### src/rtl/conv_pkg.sv
// Shared state encoding and sizing helpers for the convolution window controller.
package conv_pkg;

   localparam logic [2:0] ST_IDLE   = 3'd0;
   localparam logic [2:0] ST_LOAD_W = 3'd1;
   localparam logic [2:0] ST_PRIME  = 3'd2;
   localparam logic [2:0] ST_RUN    = 3'd3;
   localparam logic [2:0] ST_DONE   = 3'd4;

   typedef enum logic [2:0] {
      IDLE   = ST_IDLE,
      LOAD_W = ST_LOAD_W,
      PRIME  = ST_PRIME,
      RUN    = ST_RUN,
      DONE   = ST_DONE
   } conv_state_e;

   // Legal output windows produced by one frame.
   function automatic int win_count(input int kern_dim, input int img_w, input int img_h);
      return (img_h - kern_dim + 32'sd1) * (img_w - kern_dim + 32'sd1);
   endfunction

   // Counter width that never collapses to zero bits.
   function automatic int clog2_min1(input int n);
      return (n > 32'sd1) ? $clog2(n) : 32'sd1;
   endfunction

endpackage

### src/rtl/conv_pos_cnt.sv
// Raster row/column tracker; o_wrap flags the final pixel position of the frame.
module conv_pos_cnt
   import conv_pkg::*;
#(
   parameter int IMG_W = 28,
   parameter int IMG_H = 28,
   parameter int COL_W = clog2_min1(IMG_W),
   parameter int ROW_W = clog2_min1(IMG_H)
) (
   input  logic             clk,
   input  logic             reset,
   input  logic             i_clr,
   input  logic             i_en,
   output logic [COL_W-1:0] o_col,
   output logic [ROW_W-1:0] o_row,
   output logic             o_wrap
);

   localparam logic [COL_W-1:0] COL_LAST = COL_W'(IMG_W - 1);
   localparam logic [ROW_W-1:0] ROW_LAST = ROW_W'(IMG_H - 1);

   logic [COL_W-1:0] r_col;
   logic [ROW_W-1:0] r_row;
   logic             w_col_end;
   logic             w_row_end;

   assign w_col_end = (r_col == COL_LAST);
   assign w_row_end = (r_row == ROW_LAST);

   // Column steps per enabled cycle; row steps on column wrap, both wrap at frame end.
   always_ff @(posedge clk or negedge reset) begin
      if (!reset) begin
         r_col <= '0;
         r_row <= '0;
      end else if (i_clr) begin
         r_col <= '0;
         r_row <= '0;
      end else if (i_en) begin
         if (w_col_end) begin
            r_col <= '0;
            r_row <= w_row_end ? '0 : r_row + ROW_W'(1'b1);
         end else begin
            r_col <= r_col + COL_W'(1'b1);
         end
      end
   end

   assign o_col  = r_col;
   assign o_row  = r_row;
   assign o_wrap = w_col_end && w_row_end;

endmodule

### src/rtl/conv_window_ctrl.sv
// Convolution window controller: weight load, line-buffer priming and window-valid strobes.
// Optional feature: define FRAME_CNT_EN to add the 16-bit completed-frame counter output frame_cnt.
module conv_window_ctrl
   import conv_pkg::*;
#(
   parameter int KERN_DIM = 3,
   parameter int IMG_W    = 28,
   parameter int IMG_H    = 28,
   localparam int WA_W    = clog2_min1(KERN_DIM * KERN_DIM)
) (
   input  logic            clk,
   input  logic            reset,
   input  logic            start,
   input  logic            reuse_w,
   input  logic            w_valid,
   input  logic            pix_valid,
   output logic            pix_ready,
   output logic            write_weights,
   output logic [WA_W-1:0] w_addr,
   output logic            shift_en,
   output logic            win_valid,
   output logic            busy,
`ifdef FRAME_CNT_EN
   output logic [15:0]     frame_cnt,
`endif
   output logic            done
);

   localparam int COL_W = clog2_min1(IMG_W);
   localparam int ROW_W = clog2_min1(IMG_H);
   localparam logic [WA_W-1:0]  W_LAST    = WA_W'(KERN_DIM * KERN_DIM - 1);
   localparam logic [COL_W-1:0] WIN_COL0  = COL_W'(KERN_DIM - 1);
   localparam logic [ROW_W-1:0] WIN_ROW0  = ROW_W'(KERN_DIM - 1);
   // Priming ends on pixel (KERN_DIM-1, KERN_DIM-2); a 1x1 kernel needs no priming at all.
   localparam logic [COL_W-1:0] PRIME_COL = COL_W'((KERN_DIM > 1) ? KERN_DIM - 2 : 0);
   localparam bit               PRIME_EMPTY = (KERN_DIM == 1);

   if (KERN_DIM < 1 || KERN_DIM > IMG_W || KERN_DIM > IMG_H) begin : g_bad_geometry
      $error("conv_window_ctrl: KERN_DIM must lie in 1..min(IMG_W, IMG_H)");
   end

   conv_state_e      r_state;
   conv_state_e      w_next;
   logic [WA_W-1:0]  r_w_addr;
   logic             r_win_valid;
   logic             w_pix_phase;
   logic             w_accept;
   logic             w_win_pos;
   logic             w_prime_end;
   logic             w_frame_end;
   logic [COL_W-1:0] w_col;
   logic [ROW_W-1:0] w_row;

   assign w_pix_phase = (r_state == PRIME) || (r_state == RUN);
   assign w_accept    = pix_valid && w_pix_phase;
   assign w_win_pos   = (w_row >= WIN_ROW0) && (w_col >= WIN_COL0);
   assign w_prime_end = (w_row == WIN_ROW0) && (w_col == PRIME_COL);

   conv_pos_cnt #(
      .IMG_W (IMG_W),
      .IMG_H (IMG_H),
      .COL_W (COL_W),
      .ROW_W (ROW_W)
   ) u_pos (
      .clk    (clk),
      .reset  (reset),
      .i_clr  (r_state == IDLE),
      .i_en   (w_accept),
      .o_col  (w_col),
      .o_row  (w_row),
      .o_wrap (w_frame_end)
   );

   // Next-state selection and the weight write strobe.
   always_comb begin
      w_next        = r_state;
      write_weights = 1'b0;
      case (r_state)
         IDLE: begin
            if (start) w_next = reuse_w ? PRIME : LOAD_W;
            else       w_next = IDLE;
         end
         LOAD_W: begin
            write_weights = w_valid;
            if (w_valid && (r_w_addr == W_LAST)) w_next = PRIME;
            else                                 w_next = LOAD_W;
         end
         PRIME: begin
            if (w_accept && w_frame_end)                       w_next = DONE;
            else if (PRIME_EMPTY || (w_accept && w_prime_end)) w_next = RUN;
            else                                               w_next = PRIME;
         end
         RUN: begin
            if (w_accept && w_frame_end) w_next = DONE;
            else                         w_next = RUN;
         end
         DONE:    w_next = IDLE;
         default: w_next = IDLE;
      endcase
   end

   // State register and weight address, which wraps back to 0 after the last word.
   always_ff @(posedge clk or negedge reset) begin
      if (!reset) begin
         r_state  <= IDLE;
         r_w_addr <= '0;
      end else begin
         r_state <= w_next;
         if (write_weights) r_w_addr <= (r_w_addr == W_LAST) ? '0 : r_w_addr + WA_W'(1'b1);
      end
   end

   // A window is valid the cycle after its bottom-right pixel is accepted.
   always_ff @(posedge clk or negedge reset) begin
      if (!reset) r_win_valid <= 1'b0;
      else        r_win_valid <= w_accept && w_win_pos;
   end

`ifdef FRAME_CNT_EN
   logic [15:0] r_frame_cnt;

   // Completed frames, wrapping naturally at 16 bits.
   always_ff @(posedge clk or negedge reset) begin
      if (!reset)                r_frame_cnt <= 16'd0;
      else if (r_state == DONE)  r_frame_cnt <= r_frame_cnt + 16'd1;
   end

   assign frame_cnt = r_frame_cnt;
`endif

   assign pix_ready = w_pix_phase;
   assign shift_en  = w_accept;
   assign w_addr    = r_w_addr;
   assign win_valid = r_win_valid;
   assign busy      = (r_state != IDLE);
   assign done      = (r_state == DONE);

endmodule
### config.mk
export PLATFORM = ihp-sg13g2
export DESIGN_NAME = conv_window_ctrl
export DESIGN_NICKNAME = d
export VERILOG_FILES = /design/src/rtl/conv_pkg.sv /design/src/rtl/conv_pos_cnt.sv /design/src/rtl/conv_window_ctrl.sv
export SDC_FILE = /design/constraint.sdc
export NUM_CORES = 1
export LEC_CHECK = 0
export BUFFER_PORTS_ARGS = -buffer_cell sg13g2_buf_2
export CAP_MARGIN = 20
export CORE_AREA = 20 20 83 86
export CTS_CLUSTER_SIZE = 5
export DETAILED_ROUTE_END_ITERATION = 7
export DIE_AREA = 0 0 103 106
export PLACE_DENSITY = 0.66
export SYNTH_ARGS = -nofsm -noshare
export SYNTH_HDL_FRONTEND = slang
export SYNTH_SLANG_ARGS = --single-unit
### constraint.sdc
create_clock -name clk -period 2.3 [get_ports clk]
set_input_delay 0.46 -clock clk [delete_from_list [all_inputs] [get_ports clk]]
set_output_delay 0.46 -clock clk [all_outputs]
set_load 0.05 [all_outputs]
==> results.md <==
- Status: complete, no violations
- Wire length on Metal3: about 1.4 mm
- Critical Path Source Type: flip-flop
- Clock Sinks: 18
- GRT Util Overall: 0.0428
- Cell variety after synth: 28
- Placed Cells: between 100 and 150
- Critical Path Fanout Max: 6
- Post-Place Cell Area: ~1900 sq um
- Worst-path clk slew: approximately 0.06 ns
- Initial antenna violation count: 0
- Pwr dens: just over 400 nW/um^2
- Setup Crit Path Kind: flip-flop to primary output
- Routed wl Metal4: roughly 50 um
- IO Port Bufs: 15
- Crit. End Element: primary output
- Register-to-Register Path Depth: 5
- Synthesized flop and latch total: 18
- Vias in the first global route: ~840
- Worst EP required: approximately 1.8 ns
- XOR/XNOR share of the synthesized area: 0.0490
- Cell Area, Synth: 1780 sq um
- CTS tree: built
- Die Span X: around 100 um
- Clock root cell: buf_2
- First-pass GRT wire length: between 5 and 6 mm
- Simple-Gate Fraction of Synth Area: 0.315
- Post-layout nets: between 100 and 150
- Largest family of logic cells by synthesized area: simple AND/OR/NAND/NOR gates
- Cells after Synth: roughly 110
- Count of final hold-check violations: 0
- Max Freq: 663 MHz
- Max-fanout violation count: 0
- H-tree levels: 2
- Share of cells above drive strength 1: 0.173
- Reg2Reg Setup Slack: ~1.1 ns
- Largest net degree at the start of global routing: 9
- Tap cell count: 0
- WL Metal2: 1.48 mm
- Unrepaired setup endpoints after global routing: no
- Setup bufs post-CTS: 0
- # hold bufs at CTS: 0
- Post-DP HPWL: between 2 and 2.5 mm
- Final Non-Filler Cells: around 130
- Total power: between 0.7 and 0.8 mW
- Final worst path period share: 0.655
- Top Metal Used: Metal4
- Worst skew pair latency: roughly 0.19 ns
- Max VDD drop: 2620 uV
- Syn nets: 118
- Multiplexer area fraction after synthesis: 0
- Core Area: ~3800 sq um
- First-pass DRT Iterations: 4
- Hold path depth: 1
- Total gr overflow: 0
- ANT cells: 0
- DRC: 0
- Final TNS setup: 0 ns
- CTS resizes: 0
- P&R area growth vs syn: 9.91%
- DR iter-0 viols: 45
- Most used DFF post-synth: dfrbpq_1
- Final setup vio count: 0
- Syn Area/Cell: about 16 sq um
- Boundary pin count: 16
- Via count: around 810
- Clock buffer count from CTS: 5
- Final Cell Area: 1950 sq um
- Vias/cell: 6.12
- Routed WL: just under 3 mm
- Most common cell after layout, fill and taps aside: buf_2
- Die ar.: approximately 11000 sq um
- Clock skew: about 0.0076 ns
- Die height: 106 um
- Min-delay worst type: flip-flop to flip-flop
- Placer Congestion: about 0.51
- Most frequent cells in the layout: buf_2, dfrbpq_1, a21oi_1
- Worst-margin pin slew: between 0.4 and 0.5 ns
- WP data arrival: 1.05 ns
- Seq/Total Area, Yosys: 0.496
- Initial Utilization: 0.471
- Minimum clock period: 1.51 ns
- Drt wl/cell: between 20 and 25 um
- Max-slew violation count: 0
- Maxcap violations: 0
- ANT nets after route: 0
- Rows: 16
- Clock Path Buffers: 2
- Max_slew headroom: 0.837
- Leakage power figure: 122 nW
- Syn. warnings: 1
- Compound-Gate Fraction of Synth Area: 0.0929
## synth_stat cells (2+ instances only)
cell type,instances,share of area
buf_1,2,0.0082
and2_1,5,0.026
a21oi_1,11,0.056
nand2b_1,4,0.020
xor2_1,2,0.016
dfrbpq_1,18,0.50
nor2b_1,2,0.010
nand3_1,3,0.015
or4_1,2,0.016
nor4_1,3,0.018
nor3_1,9,0.046
nor2_1,9,0.037
o21ai_1,6,0.031
nand4_1,3,0.018
and4_1,2,0.016
inv_1,7,0.021
xnor2_1,4,0.033
nand3b_1,2,0.014
nand2_1,9,0.037
## final cells by class
type / count / area, sq um
inverters: 8 / 45.4
multi-input cells: 82 / 811
repair buffers: 18 / 158
flip-flops and latches: 18 / 882
fillers: 217 / 1820
clock inverters: 2 / 10.9
clock buffers: 5 / 45.4
## flip-flops by register name, indices dropped and copies added, names as in the netlist
name         count
u_pos.o_col      5
win_valid        1
u_pos.o_row      5
w_addr           4
r_state          3
## final timing paths
check	to	start
worst max-delay path	busy	r_state[0]
worst min-delay path	w_addr[2]	w_addr[2]
worst max register to register	u_pos.o_col[4]	r_state[0]
worst min register to register	w_addr[2]	w_addr[2]
max in group asynchronous	u_pos.o_col[3]	reset
min in group asynchronous	w_addr[1]	reset
## layer usage
metal   track usage  vias up
Metal1            -      441
Metal2        0.105      367
Metal3       0.0701        6
Metal4      0.00138        0
Metal5            0        -
## cell families (layout without fill, tap and decap cells)
kind of cell           Yosys count  after routing
AND/OR/NAND/NOR                 58             58
AO/OA/AOI/OAI                   18             18
flip-flops                      18             18
buffers and inverters           12             33
XOR/XNOR                         6              6
## metrics by stage
| step | util | worst slack (ns) | hold WS, ns |
|---|---|---|---|
| 2_1_floorplan | - | 0.957 | 0.298 |
| 3_3_place_gp | 0.502 | 0.882 | 0.314 |
| 3_5_place_dp | 0.502 | 0.857 | 0.316 |
| 4_1_cts | 0.517 | 0.771 | 0.336 |
| 6_report | 0.517 | 0.793 | 0.336 |
| 5_1_grt | 0.517 | 0.658 | 0.357 |
## power by group
part / switching (mW) / internal (mW) / total (mW)
Sequential: 0.0484 / 0.503 / 0.551
Clock: 0.0705 / 0.0458 / 0.116
Combinational: 0.0619 / 0.0557 / 0.118
## critical path, cell delays in order, from the launching register on
cell      delay (ns)
dfrbpq_1        0.23
nor3_1          0.37
inv_1           0.10
buf_2           0.16
Note: power is estimated with default switching activity, not from simulation.
